`src/rtl/iterative_divider_pkg.sv`:
```
// Shared definitions for the iterative divider.
// div_op_e : operation select, encoded as the RV32M/RV64M funct3[1:0] of DIV/DIVU/REM/REMU.
// state_e  : control FSM states.
package iterative_divider_pkg;

  typedef enum logic [1:0] {
    DIV  = 2'b00,
    DIVU = 2'b01,
    REM  = 2'b10,
    REMU = 2'b11
  } div_op_e;

  typedef enum logic [1:0] {
    IDLE   = 2'b00,
    PREP   = 2'b01,
    ITER   = 2'b10,
    FINISH = 2'b11
  } state_e;

  function automatic logic op_is_signed(div_op_e op);
    return (op == DIV) || (op == REM);
  endfunction

  function automatic logic op_is_rem(div_op_e op);
    return (op == REM) || (op == REMU);
  endfunction

endpackage

```
`src/rtl/dff_re.sv`:
```
// Resettable flop with load enable.
// clk  : clock
// rst  : asynchronous active-high reset, clears q_o to zero
// en_i : load enable
// d_i  : next value
// q_o  : registered value
module dff_re #(
  parameter int WIDTH = 1
) (
  input  logic             clk,
  input  logic             rst,
  input  logic             en_i,
  input  logic [WIDTH-1:0] d_i,
  output logic [WIDTH-1:0] q_o
);

  // NOTE: sequential state is written with <= so every flop samples pre-edge values.
  always_ff @(posedge clk or posedge rst) begin
    if (rst) begin
      q_o <= '0;
    end else if (en_i) begin
      q_o <= d_i;
    end
  end

endmodule

```
`src/rtl/div_step.sv`:
```
// One restoring shift-subtract step of an unsigned divider (purely combinational).
// rem_i     : partial remainder, always < divisor_i
// quo_i     : dividend bits still to shift out (MSB first) / quotient bits shifted in
// divisor_i : divisor magnitude
// rem_o     : next partial remainder
// quo_o     : next dividend/quotient register
// q_bit_o   : quotient bit produced by this step
module div_step #(
  parameter int WIDTH = 32
) (
  input  logic [WIDTH-1:0] rem_i,
  input  logic [WIDTH-1:0] quo_i,
  input  logic [WIDTH-1:0] divisor_i,
  output logic [WIDTH-1:0] rem_o,
  output logic [WIDTH-1:0] quo_o,
  output logic             q_bit_o
);

  logic [WIDTH:0] diff;

  // The shifted remainder is < 2*divisor, so a non-negative difference always
  // fits in WIDTH bits and diff[WIDTH] is purely the borrow.
  assign diff    = {rem_i, quo_i[WIDTH-1]} - {1'b0, divisor_i};
  assign q_bit_o = ~diff[WIDTH];
  assign rem_o   = q_bit_o ? diff[WIDTH-1:0] : {rem_i[WIDTH-2:0], quo_i[WIDTH-1]};
  assign quo_o   = {quo_i[WIDTH-2:0], q_bit_o};

endmodule

```
`src/rtl/iterative_divider.sv`:
```
// Multi-cycle RV32M/RV64M divider: DIV, DIVU, REM, REMU.
// clk    : clock
// reset  : asynchronous active-high reset
// Start  : request a new operation (sampled only in IDLE)
// DivOp  : operation select (div_op_e encoding)
// Rs1    : dividend
// Rs2    : divisor
// Flush  : abort any operation in flight
// Busy   : high whenever the FSM is not IDLE
// Done   : one-cycle pulse while Result holds a new value
// Result : quotient or remainder, registered and held until the next completion
module iterative_divider
  import iterative_divider_pkg::*;
#(
  parameter int BIT_COUNT = 32
) (
  input  logic                 clk,
  input  logic                 reset,
  input  logic                 Start,
  input  logic [1:0]           DivOp,
  input  logic [BIT_COUNT-1:0] Rs1,
  input  logic [BIT_COUNT-1:0] Rs2,
  input  logic                 Flush,
  output logic                 Busy,
  output logic                 Done,
  output logic [BIT_COUNT-1:0] Result
);

  localparam int CW = $clog2(BIT_COUNT) + 1;

  logic [1:0]           state_raw, op_raw;
  state_e               state_q, state_d;
  div_op_e              op_q;
  logic [BIT_COUNT-1:0] rs1_q, rs2_q;
  logic [CW-1:0]        counter_q, counter_d;
  logic                 accept;

  logic [BIT_COUNT-1:0] rem_q, rem_d, quo_q, quo_d, dvs_q, dvs_d;
  logic [BIT_COUNT-1:0] result_q, result_d;
  logic                 neg_quo_q, neg_quo_d, neg_rem_q, neg_rem_d;

  logic [BIT_COUNT-1:0] step_rem, step_quo;
  logic                 step_qbit;

  assign state_q = state_e'(state_raw);
  assign op_q    = div_op_e'(op_raw);

  dff_re #(.WIDTH(2)) u_state_ff (
    .clk(clk), .rst(reset), .en_i(1'b1), .d_i(state_d), .q_o(state_raw)
  );
  dff_re #(.WIDTH(2)) u_op_ff (
    .clk(clk), .rst(reset), .en_i(accept), .d_i(DivOp), .q_o(op_raw)
  );
  dff_re #(.WIDTH(BIT_COUNT)) u_rs1_ff (
    .clk(clk), .rst(reset), .en_i(accept), .d_i(Rs1), .q_o(rs1_q)
  );
  dff_re #(.WIDTH(BIT_COUNT)) u_rs2_ff (
    .clk(clk), .rst(reset), .en_i(accept), .d_i(Rs2), .q_o(rs2_q)
  );
  dff_re #(.WIDTH(CW)) u_counter_ff (
    .clk(clk), .rst(reset), .en_i(1'b1), .d_i(counter_d), .q_o(counter_q)
  );

  div_step #(.WIDTH(BIT_COUNT)) u_div_step (
    .rem_i(rem_q), .quo_i(quo_q), .divisor_i(dvs_q),
    .rem_o(step_rem), .quo_o(step_quo), .q_bit_o(step_qbit)
  );

  // Operand preparation, evaluated from the latched operands during PREP.
  logic                 is_signed, is_rem, sign1, sign2, div_by_zero, overflow;
  logic [BIT_COUNT-1:0] abs1, abs2, special_res, final_res;

  assign is_signed   = op_is_signed(op_q);
  assign is_rem      = op_is_rem(op_q);
  assign sign1       = is_signed & rs1_q[BIT_COUNT-1];
  assign sign2       = is_signed & rs2_q[BIT_COUNT-1];
  assign abs1        = sign1 ? -rs1_q : rs1_q;
  assign abs2        = sign2 ? -rs2_q : rs2_q;
  assign div_by_zero = (rs2_q == '0);
  // Most-negative / -1 overflows the signed quotient; RISC-V defines the result.
  assign overflow    = is_signed && (rs1_q == {1'b1, {(BIT_COUNT-1){1'b0}}}) && (rs2_q == '1);
  assign special_res = div_by_zero ? (is_rem ? rs1_q : '1)
                                   : (is_rem ? '0    : rs1_q);
  assign final_res   = is_rem ? (neg_rem_q ? -step_rem : step_rem)
                              : (neg_quo_q ? -step_quo : step_quo);

  always_comb begin
    // NOTE: every signal written here gets a default first so no latch is inferred.
    state_d   = state_q;
    counter_d = counter_q;
    rem_d     = rem_q;
    quo_d     = quo_q;
    dvs_d     = dvs_q;
    neg_quo_d = neg_quo_q;
    neg_rem_d = neg_rem_q;
    result_d  = result_q;
    accept    = 1'b0;

    unique case (state_q)
      IDLE: begin
        if (Start && !Flush) begin
          accept  = 1'b1;
          state_d = PREP;
        end
      end
      PREP: begin
        neg_quo_d = sign1 ^ sign2;
        neg_rem_d = sign1;
        rem_d     = '0;
        quo_d     = abs1;
        dvs_d     = abs2;
        counter_d = CW'(BIT_COUNT);
        if (div_by_zero || overflow) begin
          result_d = special_res;
          state_d  = FINISH;
        end else begin
          state_d  = ITER;
        end
      end
      ITER: begin
        rem_d     = step_rem;
        quo_d     = step_quo;
        counter_d = counter_q - CW'(1);
        if (counter_q == CW'(1)) begin
          result_d = final_res;
          state_d  = FINISH;
        end
      end
      FINISH: begin
        state_d = IDLE;
      end
      default: state_d = IDLE;
    endcase

    // A squash aborts whatever is in flight and must not commit a result.
    // In FINISH the result was already committed on entry, so it stays.
    if (Flush) begin
      state_d  = IDLE;
      result_d = result_q;
    end
  end

  // The new quotient bit must be the LSB of the shifted quotient register.
  always_comb begin
    if (state_q == ITER) begin
      assert (step_quo[0] == step_qbit);
    end
  end

  // NOTE: datapath registers are reset too, so the first operation never sees X.
  always_ff @(posedge clk or posedge reset) begin
    if (reset) begin
      rem_q     <= '0;
      quo_q     <= '0;
      dvs_q     <= '0;
      neg_quo_q <= 1'b0;
      neg_rem_q <= 1'b0;
      result_q  <= '0;
    end else begin
      rem_q     <= rem_d;
      quo_q     <= quo_d;
      dvs_q     <= dvs_d;
      neg_quo_q <= neg_quo_d;
      neg_rem_q <= neg_rem_d;
      result_q  <= result_d;
    end
  end

  assign Busy   = (state_q != IDLE);
  assign Done   = (state_q == FINISH);
  assign Result = result_q;

endmodule
```
`config.mk`:
```
export PLATFORM = asap7
export DESIGN_NAME = iterative_divider
export DESIGN_NICKNAME = d
export VERILOG_FILES = /design/src/rtl/iterative_divider_pkg.sv /design/src/rtl/dff_re.sv /design/src/rtl/div_step.sv /design/src/rtl/iterative_divider.sv
export SDC_FILE = /design/constraint.sdc
export NUM_CORES = 1
export LEC_CHECK = 0
export ABC_AREA = 1
export BUFFER_PORTS_ARGS = -buffer_cell BUFx2_ASAP7_75t_R
export CELL_PAD_IN_SITES_DETAIL_PLACEMENT = 1
export CELL_PAD_IN_SITES_GLOBAL_PLACEMENT = 1
export CORE_ASPECT_RATIO = 0.6
export CORE_UTILIZATION = 25
export CORNER = TC
export CTS_CLUSTER_DIAMETER = 50
export DETAILED_ROUTE_END_ITERATION = 10
export GPL_ROUTABILITY_DRIVEN = 0
export PLACE_DENSITY = 0.61
export SETUP_SLACK_MARGIN = 40.0
export SLEW_MARGIN = 30
export SYNTH_ARGS = -nofsm -noshare
export SYNTH_HDL_FRONTEND = slang
export SYNTH_SLANG_ARGS = --single-unit
```
`constraint.sdc`:
```
# times in ps, capacitances in fF
create_clock -name clk -period 680 [get_ports clk]
set_input_delay 68 -clock clk [delete_from_list [all_inputs] [get_ports clk]]
set_output_delay 68 -clock clk [all_outputs]
set_load 1 [all_outputs]
```
==> impl_summary.txt, run 1 <==
----------------------------------------------------
[Outcome]
  Outcome ... finished, final reports clean

[Min path]
  Worst Hold Class ... primary input to flop
  Launch point of the worst hold path ... Rs1[1]

[STA]
  Final Hold Fails ... 0
  Number of endpoints failing setup at the final stage ... 0
  Unrepaired setup endpoints after global routing ... yes
  Worst-case hold slack ... 8.913 ps
  Final TNS setup ... 0 ps
  Highest Clock Rate ... 1592 MHz
  Pins Over Slew Limit ... 0
  Slew @ Worst Pin ... 237.7 ps
  Share of the clock period used by the worst path after layout ... 92.36%
  Worst clock skew ... 9.853 ps
  Headroom to the max-slew limit ... 25.71%
  Tmin final ... 628.1 ps

[Detailed routing]
  Drt drc ... 0
  Starting DRC count in detailed routing ... 430
  Number of nets with antenna violations after routing ... 0
  Wire length after detailed routing ... 8.315 mm
  Routed length on M2 ... 4.205 mm
  Drt wl/cell ... 3.031 um
  Routed via count divided by cell count ... 7.577
  Vias ... 20,790
  Number of iterations in the first detailed-routing pass ... 4
  M3 layer wire length in the routed design ... 3.000 mm
  Routed length on M4 ... 997 um

[Worst setup path]
  Cell repeated most along the worst path ... AOI21x1
  Worst-path maximum fanout ... 29
  Critical path cell sequence ... BUFx3 > NOR2x1 > AOI21x1 > AOI21x1 > OAI21x1 > AOI21x1 > BUFx3 > INVx1 > OAI21x1 > BUFx6f > AOI21x1 > NOR2x2 > NAND2x1 > INVx1 > NAND2x1 > NOR2x2 > NAND2x2 > NAND2x2 > NAND2x1 > OR2x2 > AOI21x1 > OAI21x1
  Setup crit start ... dvs_q[25]
  Source of the worst register-to-register timing path ... dvs_q[25]
  Required @ worst endpoint ... 734 ps
  Delay contributed by the slowest stage of the critical path ... 83 ps
  Crit Path Class ... flop to flop
  Kind of end point of the critical path ... flop
  Nature of the critical path startpoint ... flop
  Arrival time worst endpoint ... 682 ps
  Top cell family by delay on the critical path ... simple AND/OR/NAND/NOR gates
  Critical path buffers and inverters ... 5
  Worst path slowest cell ... DFFASRHQNx1

[Synthesis]
  Complex-gate fraction of the synthesized area ... 26.82%
  Syn. warnings ... 1
  Flop and latch count out of synthesis ... 204
  Combinational family with the most area after synthesis ... compound AO/OA/AOI/OAI gates
  Avg Inst Size Synth ... 0.1235 sq um
  Primary flip-flop cell chosen by synthesis mapping ... DFFASRHQNx1
  Number of unique standard cell types used by synthesis ... 42
  Post-synthesis cell area ... 272.5 sq um
  Xor/xnor share of the synthesized area ... 9.261%
  Cells after synthesis ... 2,206
  Proportion of register bits with asynchronous set or reset after synthesis ... 100.0%
  Share of synthesized cell area in full adder, half adder and majority cells ... 1.616%
  Synthesized-area fraction occupied by and/or/nand/nor cells ... 26.49%
  Sequential fraction of the synthesis area ... 28.38%

[Clocking]
  Maximum count of clock buffers along a single path ... 3
  Sinks on the clock net ... 204
  # hold bufs at CTS ... 0
  CTS tree ... built
  Clk slew on worst S/H paths ... 21 ps
  TritonCTS Buffers ... 14
  Clock latency reported for the late side of the worst-skew pair ... 80 ps
  Maximum level of the CTS H-tree ... 1
  Root buf cell ... BUFx16f

[Final layout]
  Area growth from synthesis to layout ... 11.21%
  Fill cell total of the finished layout ... 5,824
  Area of the multi-input gates ... 175.0 sq um
  Proportion of layout cells with a drive suffix above 1 ... 23.73%
  Final-stage net count ... 2,570
  Number of antenna diodes ... 0
  FF/Latch Area ... 77.33 sq um

[Global route]
  Via count of the first global-routing pass ... 17,730
  Overflow left after global routing ... 0
  Combined global-route utilization of all metal layers ... 7.900%
  Pin count of the biggest net entering global routing ... 90
  First-pass GRT wire length ... 11.81 mm

[Die]
  Starting density of the core ... 25.23%
  Horizontal extent of the die ... 44.62 um
  Area of the die ... 1230 sq um
  Die Span Y ... 27.57 um
  Number of top-level design ports ... 104
  Floorplan core area ... 1080 sq um
  FP Rows ... 94

[Run]
  Max capacitance violation total ... 0

[Placement]
  Port bufs ... 103
  Half-perimeter wire length after placement ... 6.791 mm

----------------------------------------------------
## through the flow
stage | utilization (%) | cell area [sq um] | std cells | worst slack [ps]
after CTS | 27.73 | 299.5 | 2713 | 48.09
after global routing | 28.06 | 303.1 | 2743 | 38.86
after detailed placement | 27.04 | 292.0 | 2687 | 36.49
after global placement | 27.04 | 292.0 | 2687 | 37.10
final | 28.06 | 303.1 | 2743 | 51.93
after floorplan | - | 281.4 | 2409 | 52.60
## routing by layer
metal	vias to the layer above	GRT usage, %	part of all wire [%]
M1	7626	-	-
M2	11980	24.07	51
M3	1084	11.38	36
M4	95	3.101	12
M5	0	0.7680	1.3
M6	0	0	0
M7	-	0	0
## registers in the layout, summed over array words and instances (netlist names)
name              count
Result               32
dvs_q                32
neg_quo_q             1
neg_rem_q             1
quo_q                32
rem_q                32
u_counter_ff.q_o      6
u_op_ff.q_o           2
u_rs1_ff.q_o         32
u_rs2_ff.q_o         32
u_state_ff.q_o        2
## synthesized netlist by cell type, types with 57 or more instances
| cell | n | area [sq um] |
|---|---|---|
| AO21x1 | 149 | 13.03 |
| INVx1 | 256 | 11.20 |
| NOR2x1 | 246 | 21.52 |
| NAND2x1 | 285 | 24.93 |
| AND2x2 | 57 | 4.986 |
| OAI21x1 | 171 | 19.95 |
| BUFx2 | 86 | 6.269 |
| OA21x2 | 93 | 9.492 |
| XOR2x2 | 124 | 19.89 |
| AOI21x1 | 169 | 19.71 |
| DFFASRHQNx1 | 204 | 77.33 |
| AND3x1 | 78 | 6.823 |
## area by class of cell
class | instances | area share, %
well taps | 236 | 2.271
clock buffers | 18 | 2.122
repair buffers | 181 | 5.316
multi-input cells | 1634 | 57.74
tie cells | 204 | 2.944
clock inverters | 6 | 0.2790
flip-flops and latches | 204 | 25.52
inverters | 260 | 3.815
## placed cells by master (no fill, tap or decap), types with 32 or more instances in the layout
cell,instances
AOI21x1,169
MAJx2,32
OAI21x1,171
NOR2x1,246
AND3x1,78
XOR2x2,124
TIEHIx1,204
NAND2x1,284
INVx1,251
AO21x1,149
OA21x2,93
BUFx2,104
AND2x2,57
BUFx3,58
DFFASRHQNx1,204
AO22x1,42
## worst reg2reg max path: stages, from the launching register on
cell and delay, ps:
DFFASRHQNx1 83, BUFx3 39, NOR2x1 21, AOI21x1 23, AOI21x1 21, OAI21x1 24
AOI21x1 19, BUFx3 31, INVx1 16, OAI21x1 18, BUFx6f 41, AOI21x1 46
NOR2x2 23, NAND2x1 25, INVx1 22, NAND2x1 21, NOR2x2 20, NAND2x2 20
NAND2x2 13, NAND2x1 26, OR2x2 27, AOI21x1 10, OAI21x1 14
## logic make-up (layout without fill, tap and decap cells)
kind of cell	count (synthesis)	after routing
AOI/OAI and AO/OA	661	661
other	1	204
xor gates and xnor gates	157	157
adders and majority gates	33	33
buffers and inverters	367	465
and+or+nand+nor	783	783
DFF	204	204
## final timing paths
| path | cells after the start | slack (ps) | endpoint |
|---|---|---|---|
| max in group asynchronous | 3 | 497 | u_rs1_ff.q_o[20] |
| hold / removal | 2 | 9 | u_rs1_ff.q_o[1] |
| setup reg to reg | 22 | 52 | Result[28] |
| hold reg to reg | 2 | 72 | Result[0] |
| min in group asynchronous | 2 | 12 | Result[31] |
| setup / recovery | 22 | 52 | Result[28] |
## repair_timing
action / 4_1_cts / 5_1_grt
setup buffers: 2 / 28
resized for setup: 0 / 4
pin swaps: 1 / 7
hold endpoints to repair: 0 / 0
setup endpoints to repair: 2 / 21
Power of run 1 is left out: the tool's default activity adds up to more than one toggle a clock period on the data nets, which glitch-free logic cannot reach.
==> inputs of run 2 (changes only) <==
--- a/config.mk
+++ b/config.mk
@@ -10,13 +10,14 @@
 export CELL_PAD_IN_SITES_DETAIL_PLACEMENT = 1
 export CELL_PAD_IN_SITES_GLOBAL_PLACEMENT = 1
 export CORE_ASPECT_RATIO = 0.6
-export CORE_UTILIZATION = 25
+export CORE_UTILIZATION = 42
 export CORNER = TC
 export CTS_CLUSTER_DIAMETER = 50
 export DETAILED_ROUTE_END_ITERATION = 10
 export GPL_ROUTABILITY_DRIVEN = 0
-export PLACE_DENSITY = 0.61
+export PLACE_DENSITY = 0.76
 export SETUP_SLACK_MARGIN = 40.0
+export SKIP_LAST_GASP = 1
 export SLEW_MARGIN = 30
 export SYNTH_ARGS = -nofsm -noshare
 export SYNTH_HDL_FRONTEND = slang
==> run 2 against run 1 <==
Compared with the run above:
- the run now ends with hold timing unresolved
- critical path depth shrank 1
- clock skew increased by 3.0 ps
- sequential share of layout area shrank 0.30 points
- sequential cell count did not move
- clock-buffer cell count is the same
- worst hold slack got worse by 9.8 ps
- fmax is 0.31% lower
- global-route usage up 4.8 points
- routed wire length shrank 0.75%
- register-to-register slack worse by 2 ps
- first-iteration DRC count shrank 4.7%
- non-clock buffer count rose by 90
- critical path type unchanged
- critical endpoint is now Result[25]
==> impl_summary.txt, run 2 (synthesized netlist as in run 1, its figures left out) <==
----------------------------------------------------
[Die]
  Number of top-level design ports ... 104 (unchanged)
  Starting density of the core ... 42.70% (was 25.23%)
  Area of the die ... 758.1 sq um (was 1230 sq um)
  Horizontal extent of the die ... 34.89 um (was 44.62 um)
  FP Rows ... 72 (was 94)
  Die Span Y ... 21.73 um (was 27.57 um)
  Floorplan core area ... 638.3 sq um (was 1080 sq um)

[Clocking]
  Clock latency reported for the late side of the worst-skew pair ... 90 ps (was 80 ps)
  Maximum count of clock buffers along a single path ... 3 (unchanged)
  Maximum level of the CTS H-tree ... 1 (unchanged)
  TritonCTS Buffers ... 14 (unchanged)
  Clk slew on worst S/H paths ... 17 ps (was 21 ps)
  CTS tree ... built (unchanged)
  Sinks on the clock net ... 204 (unchanged)
  Root buf cell ... BUFx8 (was BUFx16f)

[Worst setup path]
  CP endpoint ... Result[25] (was Result[28])
  End of the worst register-to-register path ... Result[25] (was Result[28])
  Arrival time worst endpoint ... 691 ps (was 682 ps)
  Worst Reg2Reg Path Length in Cells ... 21 (was 22)
  Setup crit start ... dvs_q[25] (unchanged)
  Required @ worst endpoint ... 741 ps (was 734 ps)
  Nature of the critical path startpoint ... flop (unchanged)
  Source of the worst register-to-register timing path ... dvs_q[25] (unchanged)
  Setup slack on the worst flop-to-flop path ... 50 ps (was 52 ps)
  Kind of end point of the critical path ... flop (unchanged)
  Crit Path Class ... flop to flop (unchanged)
  Worst-path maximum fanout ... 30 (was 29)

[Detailed routing]
  M3 layer wire length in the routed design ... 3.277 mm (was 3.000 mm)
  Number of nets with antenna violations after routing ... 0 (unchanged)
  Drt wl/cell ... 2.972 um (was 3.031 um)
  Routed length on M2 ... 3.442 mm (was 4.205 mm)
  Starting DRC count in detailed routing ... 410 (was 430)
  Wire length after detailed routing ... 8.253 mm (was 8.315 mm)
  Number of iterations in the first detailed-routing pass ... 3 (was 4)
  Drt drc ... 0 (unchanged)
  Vias ... 21,900 (was 20,790)
  Routed via count divided by cell count ... 7.885 (was 7.577)
  Routed length on M4 ... 1.430 mm (was 997 um)

[STA]
  Tmin final ... 630.0 ps (was 628.1 ps)
  Worst clock skew ... 12.86 ps (was 9.853 ps)
  Highest Clock Rate ... 1587 MHz (was 1592 MHz)
  Final TNS setup ... 0 ps (unchanged)
  Final Hold Fails ... 3 (was 0)
  Headroom to the max-slew limit ... 28.05% (was 25.71%)
  Worst-case hold slack ... -0.8833 ps (was 8.913 ps)
  Unrepaired setup endpoints after global routing ... no (was yes)
  Number of endpoints failing setup at the final stage ... 0 (unchanged)
  Slew @ Worst Pin ... 230.3 ps (was 237.7 ps)
  Share of the clock period used by the worst path after layout ... 92.65% (was 92.36%)
  Pins Over Slew Limit ... 0 (unchanged)

[Final layout]
  Final core utilization ... 48.06% (was 28.06%)
  FF/Latch Area ... 77.33 sq um (unchanged)
  Top library cells by usage in the layout, fill and taps aside ... 285 x NAND2x1, 251 x INVx1, 246 x NOR2x1 (was 284 x NAND2x1, 251 x INVx1, 246 x NOR2x1)
  Most common cell after layout, fill and taps aside ... NAND2x1 (unchanged)
  Number of antenna diodes ... 0 (unchanged)
  Final-stage net count ... 2,660 (was 2,570)
  Fill cell total of the finished layout ... 4,414 (was 5,824)
  Area growth from synthesis to layout ... 12.55% (was 11.21%)
  Area of the multi-input gates ... 175.1 sq um (was 175.0 sq um)
  Proportion of layout cells with a drive suffix above 1 ... 26.35% (was 23.73%)

[Outcome]
  Violated checks ... hold timing
  Outcome ... complete, but fails checks (was finished, final reports clean)

[Global route]
  Overflow left after global routing ... 0 (unchanged)
  Via count of the first global-routing pass ... 19,210 (was 17,730)
  First-pass GRT wire length ... 11.95 mm (was 11.81 mm)
  Pin count of the biggest net entering global routing ... 86 (was 90)
  Combined global-route utilization of all metal layers ... 12.69% (was 7.900%)

[Placement]
  Half-perimeter wire length after placement ... 6.530 mm (was 6.791 mm)
  Port bufs ... 103 (unchanged)

[Min path]
  Worst Hold Class ... primary input to async pin (was primary input to flop)

[Run]
  Max capacitance violation total ... 0 (unchanged)

----------------------------------------------------
==> run 2: cell count changes in the layout (fill, tap and decap cells not counted), moves of 3 or more <==
cell | before | now
BUFx8 | 1 | 5
BUFx2 | 104 | 166
BUFx16f | 5 | 15
BUFx3 | 58 | 87
BUFx24 | 11 | 0
BUFx10 | 5 | 2
==> run 2: how the worst min path moves through the flow <==
stage / start / slack [ps] / cells after the start / end
after floorplan: dvs_q[26] / 67 / 1 / dvs_q[26]
after global placement: dvs_q[26] / 71 / 1 / dvs_q[26]
after detailed placement: dvs_q[26] / 72 / 1 / dvs_q[26]
after CTS: Rs1[8] / 0.2 / 2 / u_rs1_ff.q_o[8]
after global routing: Rs2[4] / 0.8 / 2 / u_rs2_ff.q_o[4]
final: reset / -0.9 / 2 / Result[11]
==> run 2: routing by layer <==
layer / vias to the layer above / global-route usage [%] / share of wire [%]
M6: 0 / 0 / 0
M1: 7803 / - / -
M7: - / 0 / 0
M3: 1584 / 20.44 / 40
M2: 12410 / 34.00 / 42
M4: 97 / 7.433 / 17
M5: 2 / 1.112 / 1.2
==> run 2: final cells by class <==
type,instances,area share (%)
Clock buffer,18,1.569
Tap cell,181,1.721
Clock inverter,5,0.2329
Multi-Input combinational cell,1634,57.08
Inverter,260,3.770
Tie cell,204,2.909
Sequential cell,204,25.21
Timing Repair Buffer,271,7.511
==> run 2: repair_timing <==
action / 4_1_cts / 5_1_grt
hold buffers: 53 / 10
endpoints found under the setup margin: 4 / 18
endpoints found under the hold margin: 53 / 10
pin swaps: 1 / 10
resized for setup: 0 / 2
setup buffers: 5 / 52
==> run 2: metrics by stage <==
step                hold slack [ps]  cells  worst slack [ps]  cell area, sq um
finish                      -0.8833   2777             49.96             306.7
global route                 0.7505   2777             37.02             306.7
CTS                          0.1876   2711             44.82             300.3
detailed placement            72.02   2630             38.13             290.4
global placement              70.71   2628             45.56             289.8
floorplan                     66.50   2409             52.60             281.4
==> run 2: critical path: stages, from the launching register on <==
cell and delay (ps):
DFFASRHQNx1 79, XNOR2x1 45, NAND2x2 23, INVx3 13, NAND2x2 13, NOR2x1 22
NAND2x1 22, INVx1 17, OAI21x1 28, NAND3x2 43, NAND2x1 24, BUFx6f 35
OAI21x1 48, NOR2x1 30, NAND2x1 18, NOR2x1 15, AOI21x1 14, NOR2x1 19
AND2x2 26, OAI21x1 14, NOR2x1 15, OAI21x1 15
Power of run 2 is left out for the same reason.
==> inputs of run 3 (changes only) <==
--- a/config.mk
+++ b/config.mk
@@ -15,10 +15,12 @@
 export CTS_CLUSTER_DIAMETER = 50
 export DETAILED_ROUTE_END_ITERATION = 10
 export GPL_ROUTABILITY_DRIVEN = 0
-export PLACE_DENSITY = 0.76
+export PLACE_DENSITY = 0.77
 export SETUP_SLACK_MARGIN = 40.0
 export SKIP_LAST_GASP = 1
 export SLEW_MARGIN = 30
 export SYNTH_ARGS = -nofsm -noshare
 export SYNTH_HDL_FRONTEND = slang
+export SYNTH_HIERARCHICAL = 1
+export SYNTH_MINIMUM_KEEP_SIZE = 0
 export SYNTH_SLANG_ARGS = --single-unit
==> run 3 against run 2 <==
Compared with the run above:
- the flow now finishes without violations
- fmax fell by 0.24%
- via count rose by 0.12%
- cell count rose by 6.3%
- global-route usage fell by 1.1 points
- non-clock buffer count rose by 1
- register-to-register slack got worse by 2 ps
- clock-buffer cell count did not move
- core utilization fell by 0.78 points
- synthesized area rose by 4.7%
- die area rose by 4.4%
- sequential share of layout area fell by 0.84 points
==> impl_summary.txt, run 3 <==
----------------------------------------------------
[Outcome]
  Outcome ... finished, final reports clean (was complete, but fails checks)

[Detailed routing]
  Drt drc ... 0 (unchanged)
  Starting DRC count in detailed routing ... 402 (was 410)
  Routed via count divided by cell count ... 7.429 (was 7.885)
  Drt wl/cell ... 2.616 um (was 2.972 um)
  Number of nets with antenna violations after routing ... 0 (unchanged)
  Number of iterations in the first detailed-routing pass ... 4 (was 3)
  Vias ... 21,920 (was 21,900)
  Wire length after detailed routing ... 7.719 mm (was 8.253 mm)

[STA]
  Unrepaired setup endpoints after global routing ... yes (was no)
  Final worst setup slack ... 48.44 ps (was 49.96 ps)
  Pins Over Slew Limit ... 0 (unchanged)
  Headroom to the max-slew limit ... 37.32% (was 28.05%)
  Final TNS setup ... 0 ps (unchanged)
  Tmin final ... 631.6 ps (was 630.0 ps)
  Final Hold Fails ... 0 (was 3)
  Slew @ Worst Pin ... 200.6 ps (was 230.3 ps)
  Highest Clock Rate ... 1583 MHz (was 1587 MHz)
  Worst clock skew ... 10.26 ps (was 12.86 ps)
  Share of the clock period used by the worst path after layout ... 92.88% (was 92.65%)
  Number of endpoints failing setup at the final stage ... 0 (unchanged)

[Clocking]
  Maximum count of clock buffers along a single path ... 3 (unchanged)
  CTS tree ... built (unchanged)
  Maximum level of the CTS H-tree ... 1 (unchanged)
  Clk slew on worst S/H paths ... 16 ps (was 17 ps)
  Clock latency reported for the late side of the worst-skew pair ... 88 ps (was 90 ps)
  TritonCTS Buffers ... 14 (unchanged)
  Sinks on the clock net ... 204 (unchanged)
  Root buf cell ... BUFx8 (unchanged)

[Worst setup path]
  Nature of the critical path startpoint ... flop (unchanged)
  Worst-path maximum fanout ... 6 (was 30)
  Crit Path Class ... flop to flop (unchanged)
  Worst path slowest cell ... DFFASRHQNx1 (unchanged)
  Worst Reg2Reg Path Length in Cells ... 23 (was 21)
  Delay contributed by the slowest stage of the critical path ... 65 ps (was 79 ps)
  Arrival time worst endpoint ... 709 ps (was 691 ps)
  Kind of end point of the critical path ... flop (unchanged)
  Cell repeated most along the worst path ... NAND2x1 (was NOR2x1)
  Instance count on the critical path ... 23 (was 21)
  Critical path cell sequence ... INVx1 > XNOR2x2 > AND2x2 > NAND2x1 > NOR2x1 > AND2x2 > INVx1 > OAI21x1 > NAND2x2 > BUFx3 > NAND2x1 > BUFx3 > OAI21x1 > NOR2x1 > NAND2x1 > NOR2x1 > NAND3x1 > OAI21x1 > OR2x2 > NAND2x1 > AOI21x1 > NAND2x1 > NAND2x1 (was XNOR2x1 > NAND2x2 > INVx3 > NAND2x2 > NOR2x1 > NAND2x1 > INVx1 > OAI21x1 > NAND3x2 > NAND2x1 > BUFx6f > OAI21x1 > NOR2x1 > NAND2x1 > NOR2x1 > AOI21x1 > NOR2x1 > AND2x2 > OAI21x1 > NOR2x1 > OAI21x1)
  Critical path buffers and inverters ... 4 (was 3)
  Required @ worst endpoint ... 757 ps (was 741 ps)
  Top cell family by delay on the critical path ... simple AND/OR/NAND/NOR gates (unchanged)

[Synthesis]
  Most numerous cell types in the synthesized netlist ... 409 x INVx1, 302 x NAND2x1, 296 x NOR2x1 (was 285 x NAND2x1, 256 x INVx1, 246 x NOR2x1)
  Cells after synthesis ... 2,402 (was 2,206)
  Combinational family with the most area after synthesis ... compound AO/OA/AOI/OAI gates (unchanged)
  Proportion of register bits with asynchronous set or reset after synthesis ... 100.0% (unchanged)
  Sequential fraction of the synthesis area ... 27.10% (was 28.38%)
  Number of unique standard cell types used by synthesis ... 39 (was 42)
  Most used standard cell by instance count after synthesis ... INVx1 (was NAND2x1)
  Largest cells by area after synthesis ... DFFASRHQNx1 27%, OAI21x1 10%, NAND2x1 9.3%, NOR2x1 9.1%, AOI21x1 7.6% (was DFFASRHQNx1 28%, NAND2x1 9.1%, NOR2x1 7.9%, OAI21x1 7.3%, XOR2x2 7.3%)
  Share of synthesized cell area in full adder, half adder and majority cells ... 0.1175% (was 1.616%)
  Post-synth top area share ... 27.10% (was 28.38%)
  Primary flip-flop cell chosen by synthesis mapping ... DFFASRHQNx1 (unchanged)
  Cell taking the most area after synthesis ... DFFASRHQNx1 (unchanged)
  Syn. warnings ... 38 (was 1)
  Flop and latch count out of synthesis ... 204 (unchanged)
  Complex-gate fraction of the synthesized area ... 28.15% (was 26.82%)
  Xor/xnor share of the synthesized area ... 7.540% (was 9.261%)
  Synthesized-area fraction occupied by and/or/nand/nor cells ... 25.86% (was 26.49%)
  Post-synthesis cell area ... 285.4 sq um (was 272.5 sq um)
  Avg Inst Size Synth ... 0.1188 sq um (was 0.1235 sq um)

[Final layout]
  FF/Latch Area ... 77.33 sq um (unchanged)
  Final core utilization ... 47.27% (was 48.06%)
  Number of antenna diodes ... 0 (unchanged)
  Fill cell total of the finished layout ... 4,681 (was 4,414)
  Top library cells by usage in the layout, fill and taps aside ... 399 x INVx1, 301 x NAND2x1, 280 x NOR2x1 (was 285 x NAND2x1, 251 x INVx1, 246 x NOR2x1)
  Most common cell after layout, fill and taps aside ... INVx1 (was NAND2x1)
  Proportion of layout cells with a drive suffix above 1 ... 22.53% (was 26.35%)
  Area of the multi-input gates ... 177.4 sq um (was 175.1 sq um)
  Final-stage net count ... 2,829 (was 2,660)
  Area growth from synthesis to layout ... 11.16% (was 12.55%)

[Global route]
  Via count of the first global-routing pass ... 19,750 (was 19,210)
  Combined global-route utilization of all metal layers ... 11.54% (was 12.69%)
  First-pass GRT wire length ... 11.45 mm (was 11.95 mm)
  Overflow left after global routing ... 0 (unchanged)
  Pin count of the biggest net entering global routing ... 105 (was 86)

[Die]
  FP Rows ... 74 (was 72)
  Horizontal extent of the die ... 35.65 um (was 34.89 um)
  Number of top-level design ports ... 104 (unchanged)
  Area of the die ... 791.2 sq um (was 758.1 sq um)
  Die Span Y ... 22.19 um (was 21.73 um)
  Floorplan core area ... 671.1 sq um (was 638.3 sq um)
  Starting density of the core ... 42.53% (was 42.70%)

[Placement]
  Half-perimeter wire length after placement ... 6.162 mm (was 6.530 mm)
  Port bufs ... 103 (unchanged)
  Pre-CTS setup slack ... 14.07 ps (was 38.13 ps)

[Run]
  Max capacitance violation total ... 0 (unchanged)

[Min path]
  Worst Hold Class ... primary input to async pin (unchanged)

----------------------------------------------------
[run 3: path summary, 6_finish.rpt]
check                                  from                end  slack, ps
setup / recovery                  dvs_q[24]         Result[30]         48
max in group asynchronous             reset         Result[23]        518
hold reg to reg            u_rs2_ff/q_o[27]   u_rs2_ff/q_o[27]         56
setup reg to reg                  dvs_q[24]         Result[30]         48
hold / removal                        reset  u_state_ff/q_o[1]         11
min in group clk                     Rs2[9]    u_rs2_ff/q_o[9]         15
[run 3: area by class of cell]
cell class,count,area share [%]
Clock inverter,5,0.2206
Tie cell,211,2.909
Timing Repair Buffer,272,7.684
Tap cell,186,1.710
Sequential cell,204,24.38
Multi-Input combinational cell,1642,55.92
Inverter,413,5.782
Clock buffer,18,1.402
[run 3: layer usage]
metal | routed length [um] | share of wire [%] | up-vias | track usage [%]
M7 | 0 | 0 | - | 0
M6 | 0 | 0 | 0 | 0
M5 | 91 | 1.2 | 2 | 0.9401
M4 | 1095 | 14 | 86 | 4.909
M3 | 3173 | 41 | 1365 | 19.69
M2 | 3357 | 43 | 12440 | 31.24
M1 | - | - | 8033 | -
[run 3: cell families after synthesis]
kind of cell,after synthesis
xor+xnor,134
flops,204
buf+inv,551
simple gates,779
other cells,6
fa+ha+maj,2
compound gates,726
[run 3: worst reg2reg max path, stage delays in order (launching register included)]
cell         delay, ps
DFFASRHQNx1         65
INVx1               20
XNOR2x2             43
AND2x2              28
NAND2x1             24
NOR2x1              25
AND2x2              30
INVx1               13
OAI21x1             23
NAND2x2             34
BUFx3               28
NAND2x1             22
BUFx3               31
OAI21x1             27
NOR2x1              26
NAND2x1             25
NOR2x1              23
NAND3x1             20
OAI21x1             16
OR2x2               32
NAND2x1             19
AOI21x1             17
NAND2x1             17
NAND2x1             14
[run 3: repair_timing]
action / CTS / global route
resized for setup: 8 / 26
setup buffers: 8 / 37
hold buffers: 67 / 0
hold endpoints to repair: 71 / 0
cloned: 0 / 3
pin swaps: 6 / 21
endpoints found under the setup margin: 15 / 21
[run 3: per-stage QoR]
step           cells  instance area (sq um)  hold slack [ps]
2_1_floorplan   2607                  294.4            51.96
3_3_place_gp    2799                  297.7            56.49
3_5_place_dp    2807                  299.2            57.15
4_1_cts         2905                  310.4            4.271
5_1_grt         2951                  317.2            6.278
6_report        2951                  317.2            10.74
Power of run 3 is left out for the same reason.
